## config.mk

```make
export PLATFORM = asap7
export DESIGN_NAME = cpuif_axi_lite_master
export DESIGN_NICKNAME = d
export VERILOG_FILES = /design/src/rtl/I3CCSR_pkg.sv /design/src/rtl/cpuif_axi_lite_master.sv
export SDC_FILE = /design/constraint.sdc
export NUM_CORES = 1
export LEC_CHECK = 0
export BUFFER_PORTS_ARGS = -buffer_cell BUFx2_ASAP7_75t_R
export CAP_MARGIN = 20
export CORE_MARGIN = 1
export CORE_UTILIZATION = 42
export CORNER = BC
export DETAILED_ROUTE_END_ITERATION = 6
export HOLD_SLACK_MARGIN = 10.0
export PLACE_DENSITY = 0.84
export SLEW_MARGIN = 40
export SYNTH_ARGS = -nofsm -noshare
export SYNTH_HDL_FRONTEND = slang
export SYNTH_SLANG_ARGS = --single-unit
```

## constraint.sdc

```tcl
# times in ps, capacitances in fF
create_clock -name clk_i -period 140 [get_ports clk_i]
set_input_delay 7 -clock clk_i [delete_from_list [all_inputs] [get_ports clk_i]]
set_output_delay 7 -clock clk_i [all_outputs]
set_load 2 [all_outputs]
```

## src/rtl/I3CCSR_pkg.sv

```systemverilog
// CSR register-block geometry shared by the CPU interface bridges.
package I3CCSR_pkg;
    localparam int I3CCSR_MIN_ADDR_WIDTH = 12;
    localparam int I3CCSR_DATA_WIDTH     = 32;
endpackage

```

## src/rtl/cpuif_axi_lite_master.sv

```systemverilog
// Bridges single-cycle CSR requests onto an AXI-Lite manager port, one transaction at a time.
// Latency: accept -> ack is 3 cycles against a zero-wait subordinate, plus any AXI wait states.
// Backpressure: both stalls stay high from accept until the ack cycle; stalled requests are ignored.
module cpuif_axi_lite_master #(
    parameter int                          AxiLiteAddrWidth = 32,
    parameter int                          AxiLiteDataWidth = 32,
    parameter logic [AxiLiteAddrWidth-1:0] BaseAddr         = '0,
    parameter logic [2:0]                  AxProt           = 3'b000,
    localparam int                         CsrAddrWidth     = I3CCSR_pkg::I3CCSR_MIN_ADDR_WIDTH,
    localparam int                         CsrDataWidth     = I3CCSR_pkg::I3CCSR_DATA_WIDTH
) (
    input  logic                            clk_i,
    input  logic                            rst_ni,
    input  logic                            s_cpuif_req,
    input  logic                            s_cpuif_req_is_wr,
    input  logic [CsrAddrWidth-1:0]         s_cpuif_addr,
    input  logic [CsrDataWidth-1:0]         s_cpuif_wr_data,
    input  logic [CsrDataWidth-1:0]         s_cpuif_wr_biten,
    output logic                            s_cpuif_req_stall_wr,
    output logic                            s_cpuif_req_stall_rd,
    output logic                            s_cpuif_rd_ack,
    output logic                            s_cpuif_rd_err,
    output logic [CsrDataWidth-1:0]         s_cpuif_rd_data,
    output logic                            s_cpuif_wr_ack,
    output logic                            s_cpuif_wr_err,
    output logic                            awvalid_o,
    input  logic                            awready_i,
    output logic [AxiLiteAddrWidth-1:0]     awaddr_o,
    output logic [2:0]                      awprot_o,
    output logic                            wvalid_o,
    input  logic                            wready_i,
    output logic [AxiLiteDataWidth-1:0]     wdata_o,
    output logic [AxiLiteDataWidth/8-1:0]   wstrb_o,
    input  logic                            bvalid_i,
    output logic                            bready_o,
    input  logic [1:0]                      bresp_i,
    output logic                            arvalid_o,
    input  logic                            arready_i,
    output logic [AxiLiteAddrWidth-1:0]     araddr_o,
    output logic [2:0]                      arprot_o,
    input  logic                            rvalid_i,
    output logic                            rready_o,
    input  logic [AxiLiteDataWidth-1:0]     rdata_i,
    input  logic [1:0]                      rresp_i
);
    localparam int StrbWidth = AxiLiteDataWidth / 8;
    localparam int ExtWidth  = (AxiLiteAddrWidth > CsrAddrWidth) ? AxiLiteAddrWidth : CsrAddrWidth;

    if (AxiLiteDataWidth != 32) begin : g_bad_data_width
        $error("cpuif_axi_lite_master: AxiLiteDataWidth must be 32");
    end
    if (AxiLiteAddrWidth < 10 || AxiLiteAddrWidth > 64) begin : g_bad_addr_width
        $error("cpuif_axi_lite_master: AxiLiteAddrWidth must be within 10..64");
    end

    typedef enum logic [2:0] {
        IDLE         = 3'd0,
        WR_ADDR_DATA = 3'd1,
        WR_RESP      = 3'd2,
        RD_ADDR      = 3'd3,
        RD_RESP      = 3'd4
    } state_e;

    state_e                        state_q, state_d;
    logic                          awvalid_q, awvalid_d;
    logic                          wvalid_q, wvalid_d;
    logic [AxiLiteAddrWidth-1:0]   addr_q, addr_d;
    logic [CsrDataWidth-1:0]       wdata_q, wdata_d;
    logic [StrbWidth-1:0]          wstrb_q, wstrb_d;
    logic                          wr_ack_q, wr_ack_d;
    logic                          wr_err_q, wr_err_d;
    logic                          rd_ack_q, rd_ack_d;
    logic                          rd_err_q, rd_err_d;
    logic [CsrDataWidth-1:0]       rd_data_q, rd_data_d;
    logic [ExtWidth-1:0]           addr_sum;
    logic [StrbWidth-1:0]          req_strb;
    logic                          unused_resp;

    // Only bit 1 distinguishes SLVERR/DECERR from OKAY/EXOKAY.
    assign unused_resp = bresp_i[0] ^ rresp_i[0];

    always_comb begin
        addr_sum = ExtWidth'(s_cpuif_addr) + ExtWidth'(BaseAddr);
        req_strb = '0;
        for (int i = 0; i < StrbWidth; i++) begin
            req_strb[i] = |s_cpuif_wr_biten[8*i +: 8];
        end
    end

    always_comb begin
        state_d   = state_q;
        awvalid_d = awvalid_q;
        wvalid_d  = wvalid_q;
        addr_d    = addr_q;
        wdata_d   = wdata_q;
        wstrb_d   = wstrb_q;
        wr_ack_d  = 1'b0;
        wr_err_d  = 1'b0;
        rd_ack_d  = 1'b0;
        rd_err_d  = 1'b0;
        rd_data_d = '0;
        case (state_q)
            IDLE: begin
                if (s_cpuif_req) begin
                    addr_d = addr_sum[AxiLiteAddrWidth-1:0];
                    if (s_cpuif_req_is_wr) begin
                        wdata_d   = s_cpuif_wr_data;
                        wstrb_d   = req_strb;
                        awvalid_d = 1'b1;
                        wvalid_d  = 1'b1;
                        state_d   = WR_ADDR_DATA;
                    end else begin
                        state_d = RD_ADDR;
                    end
                end
            end
            WR_ADDR_DATA: begin
                // AW and W retire independently; leave once both are gone.
                if (awready_i) awvalid_d = 1'b0;
                if (wready_i)  wvalid_d  = 1'b0;
                if (!awvalid_d && !wvalid_d) state_d = WR_RESP;
            end
            WR_RESP: begin
                if (bvalid_i) begin
                    wr_ack_d = 1'b1;
                    wr_err_d = bresp_i[1];
                    state_d  = IDLE;
                end
            end
            RD_ADDR: begin
                if (arready_i) state_d = RD_RESP;
            end
            RD_RESP: begin
                if (rvalid_i) begin
                    rd_ack_d  = 1'b1;
                    rd_err_d  = rresp_i[1];
                    rd_data_d = rdata_i;
                    state_d   = IDLE;
                end
            end
            default: begin
                state_d   = IDLE;
                awvalid_d = 1'b0;
                wvalid_d  = 1'b0;
            end
        endcase
    end

    always_ff @(posedge clk_i or negedge rst_ni) begin
        if (!rst_ni) begin
            state_q   <= IDLE;
            awvalid_q <= 1'b0;
            wvalid_q  <= 1'b0;
            addr_q    <= '0;
            wdata_q   <= '0;
            wstrb_q   <= '0;
            wr_ack_q  <= 1'b0;
            wr_err_q  <= 1'b0;
            rd_ack_q  <= 1'b0;
            rd_err_q  <= 1'b0;
            rd_data_q <= '0;
        end else begin
            state_q   <= state_d;
            awvalid_q <= awvalid_d;
            wvalid_q  <= wvalid_d;
            addr_q    <= addr_d;
            wdata_q   <= wdata_d;
            wstrb_q   <= wstrb_d;
            wr_ack_q  <= wr_ack_d;
            wr_err_q  <= wr_err_d;
            rd_ack_q  <= rd_ack_d;
            rd_err_q  <= rd_err_d;
            rd_data_q <= rd_data_d;
        end
    end

    assign s_cpuif_req_stall_wr = (state_q != IDLE);
    assign s_cpuif_req_stall_rd = (state_q != IDLE);
    assign s_cpuif_wr_ack       = wr_ack_q;
    assign s_cpuif_wr_err       = wr_err_q;
    assign s_cpuif_rd_ack       = rd_ack_q;
    assign s_cpuif_rd_err       = rd_err_q;
    assign s_cpuif_rd_data      = rd_data_q;

    assign awvalid_o = awvalid_q;
    assign awaddr_o  = addr_q;
    assign awprot_o  = AxProt;
    assign wvalid_o  = wvalid_q;
    assign wdata_o   = wdata_q;
    assign wstrb_o   = wstrb_q;
    assign bready_o  = (state_q == WR_RESP);
    assign arvalid_o = (state_q == RD_ADDR);
    assign araddr_o  = addr_q;
    assign arprot_o  = AxProt;
    assign rready_o  = (state_q == RD_RESP);
endmodule

```

## asap7_excerpts/config.mk

```make
# Some lines of asap7/config.mk
# A value set with ?= is a default, which the design's own settings replace.
export DONT_USE_CELLS          = *x1p*_ASAP7* *xp*_ASAP7*
export DONT_USE_CELLS          += SDF* ICG*
export IO_PLACER_H             ?= M4
export IO_PLACER_V             ?= M5
export MIN_ROUTING_LAYER       ?= M2
export MIN_CLK_ROUTING_LAYER   ?= M4
export MAX_ROUTING_LAYER       ?= M7
```

## asap7_excerpts/tech.lef

```lef
# Some lines of asap7/lef/asap7_tech_1x_201209.lef
LAYER M1
  TYPE ROUTING ;
  DIRECTION VERTICAL ;
  PITCH 0.036 ;
  WIDTH 0.018 ;
END M1
LAYER M2
  TYPE ROUTING ;
  DIRECTION HORIZONTAL ;
  WIDTH 0.018 ;
  PITCH 0.045 0.036 ;
END M2
LAYER M3
  TYPE ROUTING ;
  DIRECTION VERTICAL ;
  PITCH 0.036 ;
  WIDTH 0.018 ;
END M3
LAYER M4
  TYPE ROUTING ;
  DIRECTION HORIZONTAL ;
  PITCH 0.048 ;
  WIDTH 0.024 ;
END M4
LAYER M5
  TYPE ROUTING ;
  DIRECTION VERTICAL ;
  PITCH 0.048 ;
  WIDTH 0.024 ;
END M5
LAYER M6
  TYPE ROUTING ;
  DIRECTION HORIZONTAL ;
  PITCH 0.064 ;
  WIDTH 0.032 ;
END M6
LAYER M7
  TYPE ROUTING ;
  DIRECTION VERTICAL ;
  PITCH 0.064 ;
  WIDTH 0.032 ;
  TYPE ROUTING ;
  DIRECTION VERTICAL ;
END M7
# Some lines of asap7/lef/asap7sc7p5t_28_R_1x_220121a.lef
SITE asap7sc7p5t
  CLASS CORE ;
  SIZE 0.054 BY 0.270 ;
END asap7sc7p5t
```

## asap7_excerpts/setRC.tcl

```tcl
# Some lines of asap7/setRC.tcl
# kohm/um and fF/um, for estimates until the routed wires are extracted.
set_layer_rc -layer M2 -resistance 4.62311E-02 -capacitance 1.84542E-01
set_layer_rc -layer M3 -resistance 3.63251E-02 -capacitance 1.53955E-01
set_layer_rc -layer M4 -resistance 2.03083E-02 -capacitance 1.89434E-01
set_layer_rc -layer M5 -resistance 1.93005E-02 -capacitance 1.71593E-01
set_layer_rc -layer M6 -resistance 1.18619E-02 -capacitance 1.76146E-01
set_layer_rc -layer M7 -resistance 1.25311E-02 -capacitance 1.47030E-01
set_wire_rc -signal -resistance 3.23151E-02 -capacitance 1.73323E-01
set_wire_rc -clock -resistance 5.13971E-02 -capacitance 1.44549E-01
```

## asap7_excerpts/cells.lib

```liberty
/* Parts of the Liberty data used for synthesis and timing (excerpt, values as in the source).
   Cells: for some kinds of gate, the type with the most total area after synthesis of run 1. It
   also covers part of the worst setup path after synthesis of run 1. Delay tables are given for
   some arcs of that path, cut to the rows and columns near its slews and loads. Further tables are
   examples, with their first few index points only. All files have the units and conditions of the
   first. Everything else is left out. */
/* asap7/lib/NLDM/asap7sc7p5t_INVBUF_RVT_FF_nldm_220122.lib.gz */
library (asap7sc7p5t_INVBUF_RVT_FF_nldm_211120) {
  delay_model : table_lookup;
  capacitive_load_unit (1,ff);
  leakage_power_unit : "1pW";
  time_unit : "1ps";
  voltage_unit : "1V";
  nom_temperature : 0;
  nom_voltage : 0.77;
  operating_conditions (PVT_0P77V_0C) {
    process : 1;
    temperature : 0;
    voltage : 0.77;
  }
  lu_table_template (delay_template_7x7_x1) {
    variable_1 : input_net_transition;
    variable_2 : total_output_net_capacitance;
  }
  cell (BUFx2_ASAP7_75t_R) {
    area : 0.0729;
    leakage_power () {
      value : 86.9786;
    }
    pin (Y) {
      direction : output;
      function : "A";
      max_capacitance : 92.16;
    }
    pin (A) {
      direction : input;
      capacitance : 0.577042;
    }
  }
  cell (INVx1_ASAP7_75t_R) {
    area : 0.04374;
    pin (Y) {
      direction : output;
      function : "!A";
      max_capacitance : 46.08;
      timing () {
        related_pin : "A";
        timing_sense : negative_unate;
        timing_type : combinational;
        cell_rise (delay_template_7x7_x1) {
          index_1 ("10, 20, 40, 80");
          index_2 ("1.44, 2.88, 5.76");
          values ( \
            "8.77241, 12.5882, 20.1878", \
            "11.5546, 16.0743, 23.6779", \
            "15.3862, 21.4407, 30.6086", \
            "20.7902, 28.861, 41.2033" \
          );
        }
      }
    }
    pin (A) {
      direction : input;
      capacitance : 0.683716;
    }
  }
}
/* asap7/lib/NLDM/asap7sc7p5t_OA_RVT_FF_nldm_211120.lib.gz */
library (asap7sc7p5t_OA_RVT_FF_nldm_211120) {
  lu_table_template (delay_template_7x7_x1) {
    variable_1 : input_net_transition;
    variable_2 : total_output_net_capacitance;
  }
  cell (OA21x2_ASAP7_75t_R) {
    area : 0.10206;
    pin (Y) {
      direction : output;
      function : "(A1 * B) + (A2 * B)";
      max_capacitance : 92.16;
      timing () {
        related_pin : "A2";
        timing_sense : positive_unate;
        timing_type : combinational;
        cell_rise (delay_template_7x7_x1) {
          index_1 ("10, 20");
          index_2 ("1.44, 2.88, 5.76");
          values ( \
            "16.5926, 19.1316, 23.4977", \
            "19.3188, 21.8512, 26.2193" \
          );
        }
      }
    }
    pin (A1) {
      direction : input;
      capacitance : 0.618357;
    }
    pin (A2) {
      direction : input;
      capacitance : 0.64849;
    }
    pin (B) {
      direction : input;
      capacitance : 0.636321;
    }
  }
  cell (OA31x2_ASAP7_75t_R) {
    area : 0.2187;
    pin (Y) {
      direction : output;
      function : "(A1 * B1) + (A2 * B1) + (A3 * B1)";
      max_capacitance : 92.16;
      timing () {
        related_pin : "A3";
        timing_sense : positive_unate;
        timing_type : combinational;
        cell_rise (delay_template_7x7_x1) {
          index_1 ("20, 40");
          index_2 ("1.44, 2.88");
          values ( \
            "22.4587, 25.1474", \
            "26.8276, 29.5638" \
          );
        }
      }
    }
    pin (A1) {
      direction : input;
      capacitance : 0.976859;
    }
    pin (A2) {
      direction : input;
      capacitance : 0.981166;
    }
    pin (A3) {
      direction : input;
      capacitance : 1.15869;
    }
    pin (B1) {
      direction : input;
      capacitance : 0.556164;
    }
  }
}
/* asap7/lib/NLDM/asap7sc7p5t_SIMPLE_RVT_FF_nldm_211120.lib.gz */
library (asap7sc7p5t_SIMPLE_RVT_FF_nldm_250407) {
  lu_table_template (delay_template_7x7) {
    variable_1 : input_net_transition;
    variable_2 : total_output_net_capacitance;
  }
  power_lut_template (power_template_7x7) {
    variable_1 : input_transition_time;
    variable_2 : total_output_net_capacitance;
  }
  cell (AND3x1_ASAP7_75t_R) {
    area : 0.08748;
    cell_leakage_power : 64.4823;
    leakage_power () {
      value : 64.4823;
    }
    pin (Y) {
      direction : output;
      function : "(A * B * C)";
      max_capacitance : 46.08;
      internal_power () {
        related_pin : "C";
        rise_power (power_template_7x7) {
          index_1 ("5, 10");
          index_2 ("0.72, 1.44");
          values ( \
            "0.362125, 0.371959", \
            "0.351447, 0.361175" \
          );
        }
      }
    }
    pin (A) {
      direction : input;
      capacitance : 0.653322;
    }
    pin (B) {
      direction : input;
      capacitance : 0.612447;
    }
    pin (C) {
      direction : input;
      capacitance : 0.645417;
    }
  }
  cell (AND5x1_ASAP7_75t_R) {
    area : 0.11664;
    pin (Y) {
      direction : output;
      function : "(A * B * C * D * E)";
      max_capacitance : 368.64;
      timing () {
        related_pin : "C";
        timing_sense : positive_unate;
        timing_type : combinational;
        cell_rise (delay_template_7x7) {
          index_1 ("5, 10");
          index_2 ("5.76, 11.52");
          values ( \
            "42.0192, 57.9313", \
            "42.8791, 58.7997" \
          );
        }
      }
    }
    pin (A) {
      direction : input;
      capacitance : 0.565781;
    }
    pin (B) {
      direction : input;
      capacitance : 0.521039;
    }
    pin (C) {
      direction : input;
      capacitance : 0.519626;
    }
    pin (D) {
      direction : input;
      capacitance : 0.519304;
    }
    pin (E) {
      direction : input;
      capacitance : 0.560405;
    }
  }
}
/* asap7/lib/NLDM/asap7sc7p5t_SEQ_RVT_FF_nldm_220123.lib */
library (asap7sc7p5t_SEQ_RVT_FF_nldm_220123) {
  lu_table_template (delay_template_7x7) {
    variable_1 : input_net_transition;
    variable_2 : total_output_net_capacitance;
  }
  power_lut_template (passive_power_template_7x1) {
    variable_1 : input_transition_time;
  }
  cell (DFFASRHQNx1_ASAP7_75t_R) {
    area : 0.37908;
    leakage_power () {
      value : 190.671;
    }
    pin (QN) {
      direction : output;
      function : "IQN";
      max_capacitance : 46.08;
      timing () {
        related_pin : "CLK";
        timing_sense : non_unate;
        timing_type : rising_edge;
        cell_fall (delay_template_7x7) {
          index_1 ("5, 10");
          index_2 ("2.88, 5.76");
          values ( \
            "46.7566, 56.3899", \
            "48.2945, 57.9249" \
          );
        }
      }
    }
    pin (CLK) {
      direction : input;
      capacitance : 0.503152;
      internal_power () {
        when : "(!D * !RESETN * !SETN * !QN)";
        rise_power (passive_power_template_7x1) {
          index_1 ("5, 10");
          values ( \
            "0.3345, 0.32966" \
          );
        }
      }
    }
    pin (D) {
      direction : input;
      capacitance : 0.623429;
    }
    pin (RESETN) {
      direction : input;
      capacitance : 0.802909;
    }
    pin (SETN) {
      direction : input;
      capacitance : 1.16446;
    }
    ff (IQN,IQNN) {
      clear : "!SETN";
      clocked_on : "CLK";
      next_state : "!D";
      preset : "!RESETN";
    }
  }
}
```

# Word level (Yosys, flattened, before mapping)
# Cells that the tools add are included.
# op_classes
eq_ne,10
n_bitwise,1
n_reduce_logical,14
muxes,25
# ops
op,n
32-bit two-way mux,2
8-bit OR reduction,4
3-bit two-way mux,5
3-bit case mux with 5 select lines,1
1-bit two-way mux,14
"2-bit != test, second input constant",5
"3-bit by 2-bit == test with 1-bit output, second input constant",2
1-bit case mux with 3 select lines,2
3-bit AND reduction,2
5-bit AND reduction,1
"3-bit by 1-bit == test with 1-bit output, second input constant",1
"3-bit == test, second input constant",1
3-bit logical NOT,1
3-bit nonzero test,1
3-bit OR reduction,1
1-bit logical NOT,2
2-bit two-way mux,1
"2-bit by 1-bit != test with 1-bit output, second input constant",1
2-bit AND reduction,1
1-bit logical AND,1
1-bit NOT,1
# totals
output_inout_bits,149
register_bits,89
word_cells,61
inputBits,121

# Longest topological paths before layout
# Gate-level depths: netlist of run 1.
# depth
depth_word,6
depth_mapped,6

# Worst setup path after synthesis of run 1
# OpenSTA, ideal clock, no wires.
# synth_path
path_kind,register to register
from,register state_q[0]
to,register state_q[1]
required_time_ps,125.4
path_slack_ps,-16.9
stages_incl_launch_ff,5
t_arrival_ps,142.2
period_less_slack_ps,156.9
path_cell_list,DFFASRHQNx1 -> INVx1 -> OA31x2 -> AND5x1 -> OA21x2
# synth_between
elab_chain_len,3
word_cells_on_any_way,12
classes_between,eq/ne (9); mux (1); reduce/logical (2)
# synth_lines
element,line_no,text
"start, declared",cpuif_axi_lite_master.sv:64,"state_e state_q, state_d;"
"start signal, assigned",cpuif_axi_lite_master.sv:163,state_q <= state_d;
"3-bit by 1-bit == test with 1-bit output, or another cell as far along",cpuif_axi_lite_master.sv:102,case (state_q)
2-bit != test (no line) / 2-bit by 1-bit != test with 1-bit output (equally long branches),n/a,
5-bit AND reduction (no line),n/a,
# Several ways; a longest one is shown, not always the timed one.
# A chain may end at the register's enable or synchronous reset.

# Worst setup path after layout of run 1
# layout_path
from,register state_q[1]
to,output bready_o
# layout_between
elab_chain_len,1
# layout_lines
element,line_no,text
3-bit by 2-bit == test with 1-bit output,cpuif_axi_lite_master.sv:191,assign bready_o = (state_q == WR_RESP);
"end, declared",cpuif_axi_lite_master.sv:35,"output logic bready_o,"
# No other way between the ends.

# The excerpt's cells in the synthesized netlist of run 1
# synth_cells_by_type
cell,n,area_um2
DFFASRHQNx1,89,33.738
AND3x1,69,6.036
BUFx2,67,4.884
INVx1,90,3.937
OA21x2,9,0.919
OA31x2,1,0.219
AND5x1,1,0.117
other types (21),108,10.483
total,434,60.332

# Worst setup path after synthesis of run 1, arc by arc
# OpenSTA, ideal clock, no wires.
# synth_launch
path_kind,register to register
launch_clk_at_ps,0.0
# synth_arcs
cell,arc,edges,in_slew_ps,fanout,output_load_fF,arc_delay_ps,t_out_ps
DFFASRHQNx1,CLK to QN,rise to fall,0.0,6,3.79,48.3,48.3
INVx1,A to Y,fall to rise,31.1,6,4.59,24.1,72.3
OA31x2,A3 to Y,rise to rise,33.2,2,1.50,25.5,97.8
AND5x1,C to Y,rise to rise,10.0,1,0.65,28.7,126.5
OA21x2,A2 to Y,rise to rise,11.9,1,0.62,15.7,142.2
# synth_path_end
t_arrival_ps,142.2
required_time_ps,125.4
path_slack_ps,-16.9

==> flow_metrics.env, run 1 <==
export IMPL_numCtsBuffers=9
export IMPL_cap_violations=0
export IMPL_placedCellCount=823
export IMPL_worst_setup_path_type="reg -> out"
export IMPL_dieArea_um2=196
export IMPL_crit_path_top_delay_cell="DFFASRHQNx1"
export IMPL_hold_violations=0
export IMPL_core_area_um2=142
export IMPL_min_period_ps=176
export IMPL_grt_start_max_net_pins=36
export IMPL_ys_seq_area_share_pct=55.9
export IMPL_finalMaxSlewViolations=0
export IMPL_stdcell_count=1190
export IMPL_avgSynthCellArea_um2=0.139
export IMPL_grt_first_pass_wirelength_um=2770
export IMPL_die_h_um=14.0
export IMPL_routed_wl_um=2230
export IMPL_worstPathMaxFanout=4
export IMPL_syn_area_um2=60.3
export IMPL_setup_viol=92
export IMPL_fin_util_pct=79.1
export IMPL_fin_nets=1218
export IMPL_drive_gt1_share_pct=61.1
export IMPL_drt_iter0_drc=114
export IMPL_ys_ff_latch=89
export IMPL_cts_num_sinks=89
export IMPL_worst_slack_ps=-35.9
export IMPL_grt_total_usage_pct=11.2
export IMPL_required_ps=133
export IMPL_placementRows=44
export IMPL_fin_skew_ps=3.22
export IMPL_grt_overflow_total=0
export IMPL_h_tree_depth=3
export IMPL_final_cell_mix="537 x BUFx2, 89 x DFFASRHQNx1, 89 x TIEHIx1"
export IMPL_final_cell_area_um2=112
export IMPL_fmax_mhz=5680
export IMPL_placedInstanceArea_um2=81.5
export IMPL_hold_path_class="in -> reg"
export IMPL_dp_hpwl_um=1150
export IMPL_clockBufferDepth=2
export IMPL_io_pins=270
export IMPL_rsz0062_at_grt="yes"
export IMPL_start_kind="flip-flop"
export IMPL_total_power_w=0.00430
export IMPL_cpPeakStageDelay_ps=48
export IMPL_finalCritPeriodShare_pct=126
export IMPL_die_width_um=14.0
export IMPL_final_common_cell="BUFx2"
export IMPL_start_util_pct=42.6
export IMPL_setup_tns_ps=-2051
export IMPL_grt_pass1_vias=5920
export IMPL_area_growth_syn_to_layout_pct=85.9
export IMPL_avgRoutedWirePerCell_um=1.87
export IMPL_path_cells="BUFx6f > INVx4 > BUFx6f > AND3x4 > BUFx6f"
export IMPL_dr_pass1_iters=4
export IMPL_critPathArrivalTime_ps=169
export IMPL_drc=0
export IMPL_clk_latency_ps=49
export IMPL_crit_path_end_kind="output port"
export IMPL_diodes=0
export IMPL_finalWeightedCongestion=0.577
export IMPL_critical_path_buf_inv_count=4
export IMPL_path_common_cell="BUFx6f"
export IMPL_yosysWarnings=1
export IMPL_syn_inst=434
export IMPL_portBuffers=221
export IMPL_violations="setup timing"
export IMPL_clk_pin_slew_ps=23
export IMPL_cts_tree="done"
export IMPL_ir_worst_vdd_mv=12.5
export IMPL_outcome="finished, violations left"
export IMPL_final_antenna_net_count=0
export IMPL_worstMarginPinSlew_ps=98.0
export IMPL_ys_types=28
export IMPL_p_leak_nw=59.4
export IMPL_powerDensity_nw_per_um2=38300
export IMPL_cts_root_buffer="BUFx4"
export IMPL_path_delay_family="buffers and inverters"
export IMPL_relSlewSlack_pct=69.4
export IMPL_vias=6746
export IMPL_vias_per_cell=5.67
[path summary, 6_finish.rpt]
kind	start	to	slack (ps)	cells past startpoint
setup / recovery	state_q[1]	bready_o	-36	5
setup reg to reg	state_q[1]	araddr_o[1]	-31	6
hold / removal	rvalid_i	s_cpuif_rd_data[3]	10	3
hold reg to reg	wdata_o[4]	wdata_o[4]	49	2
max in group asynchronous	rst_ni	wstrb_o[1]	68	7
min in group asynchronous	rst_ni	state_q[2]	19	6
[per-layer routing]
metal / vias up / GRT usage (%) / wire, µm / share of wire, %
M2: 3428 / 20.2 / 588 / 26
M5: 0 / 5.05 / 158 / 7.1
M7: - / 0 / 0 / 0
M6: 0 / 0 / 0 / 0
M3: 658 / 24.5 / 1190 / 53
M4: 171 / 5.13 / 296 / 13
M1: 2489 / - / - / -
[synthesized netlist by cell type]
master / instances / area [µm²]
BUFx4f: 1 / 0.117
TIEHIx1: 1 / 0.0437
AO32x1: 1 / 0.117
BUFx6f: 3 / 0.437
AND4x1: 1 / 0.102
AO21x2: 30 / 3.06
AND4x2: 1 / 0.117
AOI211x1: 1 / 0.175
AND2x4: 1 / 0.146
AND5x1: 1 / 0.117
AND2x2: 5 / 0.437
OR3x1: 6 / 0.525
AND3x1: 69 / 6.04
BUFx3: 9 / 0.787
TIELOx1: 1 / 0.0437
NAND2x2: 1 / 0.146
NOR2x1: 15 / 1.31
AO21x1: 12 / 1.05
INVx1: 90 / 3.94
BUFx2: 67 / 4.88
OA31x2: 1 / 0.219
DFFASRHQNx1: 89 / 33.7
OA21x2: 9 / 0.919
INVx2: 2 / 0.117
AO221x1: 2 / 0.292
OR4x1: 10 / 1.02
OR2x2: 3 / 0.262
NAND2x1: 2 / 0.175
[stage by stage]
step                      worst slack, ps  hold WS (ps)
after floorplan                     -14.3         -9.90
after global placement              -15.3          17.5
after detailed placement            -17.4          17.7
after CTS                           -36.5         -13.5
after global routing                -42.6          9.98
final                               -35.9          10.3
[cells by family after synthesis]
family	share of synthesized area, %
compound gates	9.67
buf+inv	17.0
flops	55.9
other cells	0.145
simple gates	17.2
[report_power, final]
group / total, W / switching (W) / leakage [nW] / internal [W]
registers: 0.00128 / 0.000121 / 9.70 / 0.00116
clock network: 0.000628 / 0.000354 / 1.47 / 0.000274
logic: 0.00239 / 0.00110 / 48.3 / 0.00129
[worst register-to-register path: stages (launching register included)]
cell and delay (ps):
DFFASRHQNx1 48, BUFx6f 19, BUFx6f 13, AND3x4 20, AND2x6 24, NOR2x1 21
AO21x1 14
[area by class of cell]
| cell class | instances | area (µm²) |
|---|---|---|
| flip-flops and latches | 89 | 33.7 |
| repair buffers | 598 | 47.2 |
| clock buffers | 11 | 1.39 |
| fillers | 540 | 29.6 |
| tie cells | 135 | 5.90 |
| multi-input cells | 172 | 16.8 |
| clock inverters | 5 | 0.437 |
| inverters | 92 | 4.14 |
| well taps | 88 | 2.57 |
[registers in the layout, summed over array words and instances (netlist names)]
signal,cells
araddr_o,12
awvalid_o,1
s_cpuif_rd_ack,1
s_cpuif_rd_data,32
s_cpuif_rd_err,1
s_cpuif_wr_ack,1
s_cpuif_wr_err,1
state_q,3
wdata_o,32
wstrb_o,4
wvalid_o,1
[timing repair]
item,4_1_cts,5_1_grt
setup buffers,12,11
endpoints found under the setup margin,93,96
gates cloned,9,1
resized for setup,59,16
pin swaps,52,18
endpoints found under the hold margin,178,85
hold buffers,173,149
No activity file was read; power rests on OpenSTA's default activity.
==> run 2: changes to the inputs <==
--- a/config.mk
+++ b/config.mk
@@ -13,6 +13,7 @@
 export DETAILED_ROUTE_END_ITERATION = 6
 export HOLD_SLACK_MARGIN = 10.0
 export PLACE_DENSITY = 0.84
+export SKIP_CTS_REPAIR_TIMING = 1
 export SLEW_MARGIN = 40
 export SYNTH_ARGS = -nofsm -noshare
 export SYNTH_HDL_FRONTEND = slang
==> flow_metrics.env, run 2 (synthesis gave the netlist of run 1 again) <==
export IMPL_min_path_cells=4
export IMPL_critPathArrivalTime_ps=217
export IMPL_grt_pass1_vias=4656
export IMPL_worst_setup_path_type="reg -> reg"
export IMPL_dieArea_um2=196
export IMPL_p_leak_nw=51.4
export IMPL_crit_path_end_kind="flip-flop"
export IMPL_grt_start_max_net_pins=36
export IMPL_clk_pin_slew_ps=21
export IMPL_rr_startpoint="state_q[0]"
export IMPL_vias_per_cell=5.66
export IMPL_vias=5904
export IMPL_drt_iter0_drc=106
export IMPL_setup_tns_ps=-2194
export IMPL_io_pins=270
export IMPL_intPower_w=0.00265
export IMPL_routed_wl_um=1810
export IMPL_min_from="rdata_i[3]"
export IMPL_min_to="s_cpuif_rd_data[3]"
export IMPL_whs_ps=-11.7
export IMPL_core_area_um2=142
export IMPL_fin_nets=1072
export IMPL_die_h_um=14.0
export IMPL_cap_violations=0
export IMPL_n_fill_cell=649
export IMPL_setup_viol=88
export IMPL_finalMaxSlewViolations=0
export IMPL_violations="hold timing, setup timing"
export IMPL_cts_num_sinks=89
export IMPL_final_common_cell="BUFx2"
export IMPL_final_antenna_net_count=0
export IMPL_fin_skew_ps=3.47
export IMPL_hold_path_class="in -> reg"
export IMPL_finalWeightedCongestion=0.577
export IMPL_grt_overflow_total=0
export IMPL_worstPathMaxFanout=7
export IMPL_final_cell_mix="390 x BUFx2, 89 x DFFASRHQNx1, 89 x TIEHIx1"
export IMPL_combinationalPowerShare_pct=54.2
export IMPL_numCtsBuffers=9
export IMPL_diodes=0
export IMPL_r2r_cells=6
export IMPL_start_kind="flip-flop"
export IMPL_dr_pass1_iters=4
export IMPL_p_sw_share_pct=36.5
export IMPL_required_ps=177
export IMPL_sequentialPowerShare_pct=30.9
export IMPL_cts_tree="done"
export IMPL_grt_first_pass_wirelength_um=2170
export IMPL_p_sw_w=0.00152
export IMPL_outcome="finished, violations left"
export IMPL_h_tree_depth=3
export IMPL_rrSetupSlack_ps=-40
export IMPL_start_util_pct=42.6
export IMPL_grt_total_usage_pct=8.72
export IMPL_drive_gt1_share_pct=55.1
export IMPL_clkPwrFrac_pct=14.9
export IMPL_ir_worst_vdd_mv=11.3
export IMPL_area_growth_syn_to_layout_pct=67.0
export IMPL_hold_violations=46
export IMPL_powerDensity_nw_per_um2=41400
export IMPL_finalCritPeriodShare_pct=128
export IMPL_dp_hpwl_um=1150
export IMPL_fin_util_pct=71.1
export IMPL_die_width_um=14.0
export IMPL_min_period_ps=180
export IMPL_clockBufferDepth=2
export IMPL_relSlewSlack_pct=71.3
export IMPL_clk_latency_ps=49
export IMPL_worst_slack_ps=-39.8
export IMPL_drc=0
export IMPL_avgRoutedWirePerCell_um=1.73
export IMPL_placementRows=44
export IMPL_worstMarginPinSlew_ps=91.9
export IMPL_cts_root_buffer="BUFx4"
export IMPL_fmax_mhz=5560
export IMPL_r2r_end="wstrb_o[3]"
export IMPL_portBuffers=221
export IMPL_rsz0062_at_grt="yes"
==> run 2: routing by layer <==
layer  wire (µm)  vias up  GRT usage (%)
M7             0        -              0
M6             0        0              0
M5           120        0           5.33
M4           256      154           5.15
M3           913      549           15.4
M2           519     3002           17.7
M1             -     2199              -
==> run 2: area by class of cell <==
| cell class | count | area, µm² | share of cell area (%) |
|---|---|---|---|
| repair buffers | 450 | 35.5 | 35.2 |
| flip-flops and latches | 89 | 33.7 | 33.5 |
| multi-input cells | 174 | 17.1 | 17.0 |
| tie cells | 135 | 5.90 | 5.86 |
| inverters | 92 | 4.14 | 4.11 |
| well taps | 88 | 2.57 | 2.55 |
| clock buffers | 11 | 1.39 | 1.37 |
| clock inverters | 5 | 0.437 | 0.434 |
==> run 2: worst max path at each step <==
| stage | start | endpoint |
|---|---|---|
| finish | state_q[0] | wstrb_o[3] |
| global route | state_q[0] | wstrb_o[3] |
| CTS | state_q[2] | rready_o |
| detailed placement | state_q[0] | wdata_o[13] |
| global placement | state_q[0] | wdata_o[14] |
| floorplan | state_q[2] | wdata_o[24] |
==> run 2: worst max-delay path, cell delays in order, from the launching register on <==
cell and delay, ps:
DFFASRHQNx1 61, BUFx3 24, BUFx6f 16, NAND2x2 21
BUFx3 19, OR3x1 11, OA21x2 16
==> run 2: through the flow <==
stage          total power, W  std cells  setup slack (ps)  cell area [µm²]
2_1_floorplan         0.00256        567             -14.3             66.8
3_5_place_dp          0.00308        823             -17.4             81.5
4_1_cts               0.00368        839             -56.9             83.3
5_1_grt               0.00430       1044             -44.9              101
3_3_place_gp          0.00306        823             -15.3             81.5
6_report              0.00417       1044             -39.8              101
==> run 2: power by group through the flow <==
stage	Clock [W]	Combinational [W]	Sequential (W)
after floorplan	0	0.00127	0.00130
after global placement	0	0.00176	0.00131
after detailed placement	0	0.00177	0.00131
after CTS	0.000622	0.00177	0.00129
after global routing	0.000651	0.00235	0.00130
final	0.000622	0.00226	0.00129
==> run 3: changes to the inputs <==
--- a/config.mk
+++ b/config.mk
@@ -12,7 +12,7 @@
 export CORNER = BC
 export DETAILED_ROUTE_END_ITERATION = 6
 export HOLD_SLACK_MARGIN = 10.0
-export PLACE_DENSITY = 0.84
+export PLACE_DENSITY = 0.79
 export SKIP_CTS_REPAIR_TIMING = 1
 export SLEW_MARGIN = 40
 export SYNTH_ARGS = -nofsm -noshare
==> flow_metrics.env, run 3 (synthesis gave the netlist of run 1 again) <==
export IMPL_outcome="finished, violations left"
export IMPL_violations="hold timing, setup timing"
export IMPL_min_to="s_cpuif_rd_data[11]"
export IMPL_worstMarginPinSlew_ps=87.7
export IMPL_portBuffers=221
export IMPL_final_cell_mix="387 x BUFx2, 89 x DFFASRHQNx1, 89 x TIEHIx1"
export IMPL_grt_first_pass_wirelength_um=2190
export IMPL_critPathArrivalTime_ps=212
export IMPL_finalWeightedCongestion=0.579
export IMPL_crit_path_top_delay_cell="DFFASRHQNx1"
export IMPL_worst_slack_ps=-37.6
export IMPL_setup_tns_ps=-1897
export IMPL_min_period_ps=178
export IMPL_grt_start_max_net_pins=36
export IMPL_grt_overflow_total=0
export IMPL_start_util_pct=42.6
export IMPL_worst_setup_path_type="reg -> reg"
export IMPL_critical_path_buf_inv_count=3
export IMPL_cts_tree="done"
export IMPL_fin_nets=1059
export IMPL_setup_viol=91
export IMPL_vias_per_cell=5.57
export IMPL_drive_gt1_share_pct=54.8
export IMPL_path_common_cell="BUFx6f"
export IMPL_n_fill_cell=601
export IMPL_clk_latency_ps=47
export IMPL_routed_wl_um=1750
export IMPL_finalMaxSlewViolations=0
export IMPL_core_area_um2=142
export IMPL_numCtsBuffers=9
export IMPL_min_from="rdata_i[11]"
export IMPL_powerDensity_nw_per_um2=40500
export IMPL_r2r_cells=7
export IMPL_dp_hpwl_um=1160
export IMPL_fmax_mhz=5630
export IMPL_clk_pin_slew_ps=20
export IMPL_final_common_cell="BUFx2"
export IMPL_required_ps=175
export IMPL_dieArea_um2=196
export IMPL_cts_root_buffer="BUFx4"
export IMPL_final_cell_area_um2=99.2
export IMPL_grt_pass1_vias=4749
export IMPL_relSlewSlack_pct=72.6
export IMPL_grt_total_usage_pct=8.64
export IMPL_fin_skew_ps=3.20
export IMPL_placedInstanceArea_um2=81.2
export IMPL_dr_pass1_iters=3
export IMPL_start_kind="flip-flop"
export IMPL_rsz0062_at_grt="yes"
export IMPL_cap_violations=0
export IMPL_cpPeakStageDelay_ps=48
export IMPL_hold_path_class="in -> reg"
export IMPL_path_delay_family="simple AND/OR/NAND/NOR gates"
export IMPL_crit_path_end_kind="flip-flop"
export IMPL_area_growth_syn_to_layout_pct=64.5
export IMPL_cts_num_sinks=89
export IMPL_die_width_um=14.0
export IMPL_path_cells="BUFx6f > BUFx6f > AND3x4 > BUFx4f > AND2x6 > NAND2x1 > OA21x2"
export IMPL_worstPathMaxFanout=7
export IMPL_vias=5744
export IMPL_stdcell_count=1031
export IMPL_rr_startpoint="state_q[1]"
export IMPL_whs_ps=-9.93
export IMPL_p_leak_nw=49.7
export IMPL_placedCellCount=819
export IMPL_cp_depth=7
export IMPL_io_pins=270
export IMPL_die_h_um=14.0
export IMPL_min_path_cells=4
export IMPL_hold_violations=46
export IMPL_drc=0
export IMPL_finalCritPeriodShare_pct=127
export IMPL_clockBufferDepth=2
export IMPL_avgRoutedWirePerCell_um=1.69
export IMPL_total_power_w=0.00402
export IMPL_diodes=0
export IMPL_final_antenna_net_count=0
export IMPL_drt_iter0_drc=111
export IMPL_r2r_end="araddr_o[11]"
export IMPL_ir_worst_vdd_mv=12.2
export IMPL_rrSetupSlack_ps=-38
export IMPL_h_tree_depth=3
export IMPL_placementRows=44
run 3: cell count changes in the layout (fill, tap and decap cells not counted), moves of 2 or more:
cell | before | now
NOR2x2 | 0 | 3
BUFx6f | 24 | 19
BUFx2 | 390 | 387
NOR2x1 | 15 | 12
INVx3 | 2 | 0
run 3: tightest hold or removal path, cell delays in order:
cell,delay (ps)
BUFx2,10
BUFx2,12
BUFx2,12
AND3x1,10
run 3: per-stage QoR:
step	setup WS [ps]	utilization [%]
2_1_floorplan	-14.3	-
3_3_place_gp	-13.0	57.2
3_5_place_dp	-14.3	57.2
4_1_cts	-55.8	58.5
5_1_grt	-42.0	70.0
6_report	-37.6	70.0
run 3: worst max-delay path by stage:
stage / startpoint / to
3_3_place_gp: state_q[1] / araddr_o[11]
6_report: state_q[1] / araddr_o[11]
5_1_grt: state_q[1] / s_cpuif_req_stall_wr
2_1_floorplan: state_q[2] / wdata_o[24]
4_1_cts: state_q[2] / rready_o
3_5_place_dp: state_q[1] / state_q[1]
run 3: final cells by class:
type	count	area, µm²	share of cell area, %
timing repair buffer	437	33.9	34.2
sequential	89	33.7	34.0
multi-input combinational	174	17.2	17.4
tie	135	5.90	5.95
inverter	92	4.11	4.14
tap	88	2.57	2.59
clock buffer	13	1.47	1.48
clock inverter	3	0.277	0.279
run 3: where the power goes:
group | switching (W) | leakage [nW] | internal, W
Sequential | 0.000126 | 9.70 | 0.00116
Clock | 0.000326 | 1.36 | 0.000267
Combinational | 0.00102 | 38.6 | 0.00112
run 3: per-layer routing:
metal / track usage, % / wire (µm) / share of wire (%) / vias up
M4: 4.92 / 238 / 14 / 152
M3: 16.3 / 854 / 49 / 540
M6: 0 / 0 / 0 / 0
M2: 16.9 / 522 / 30 / 2879
M7: 0 / 0 / 0 / -
M1: - / - / - / 2173
M5: 4.78 / 129 / 7.4 / 0
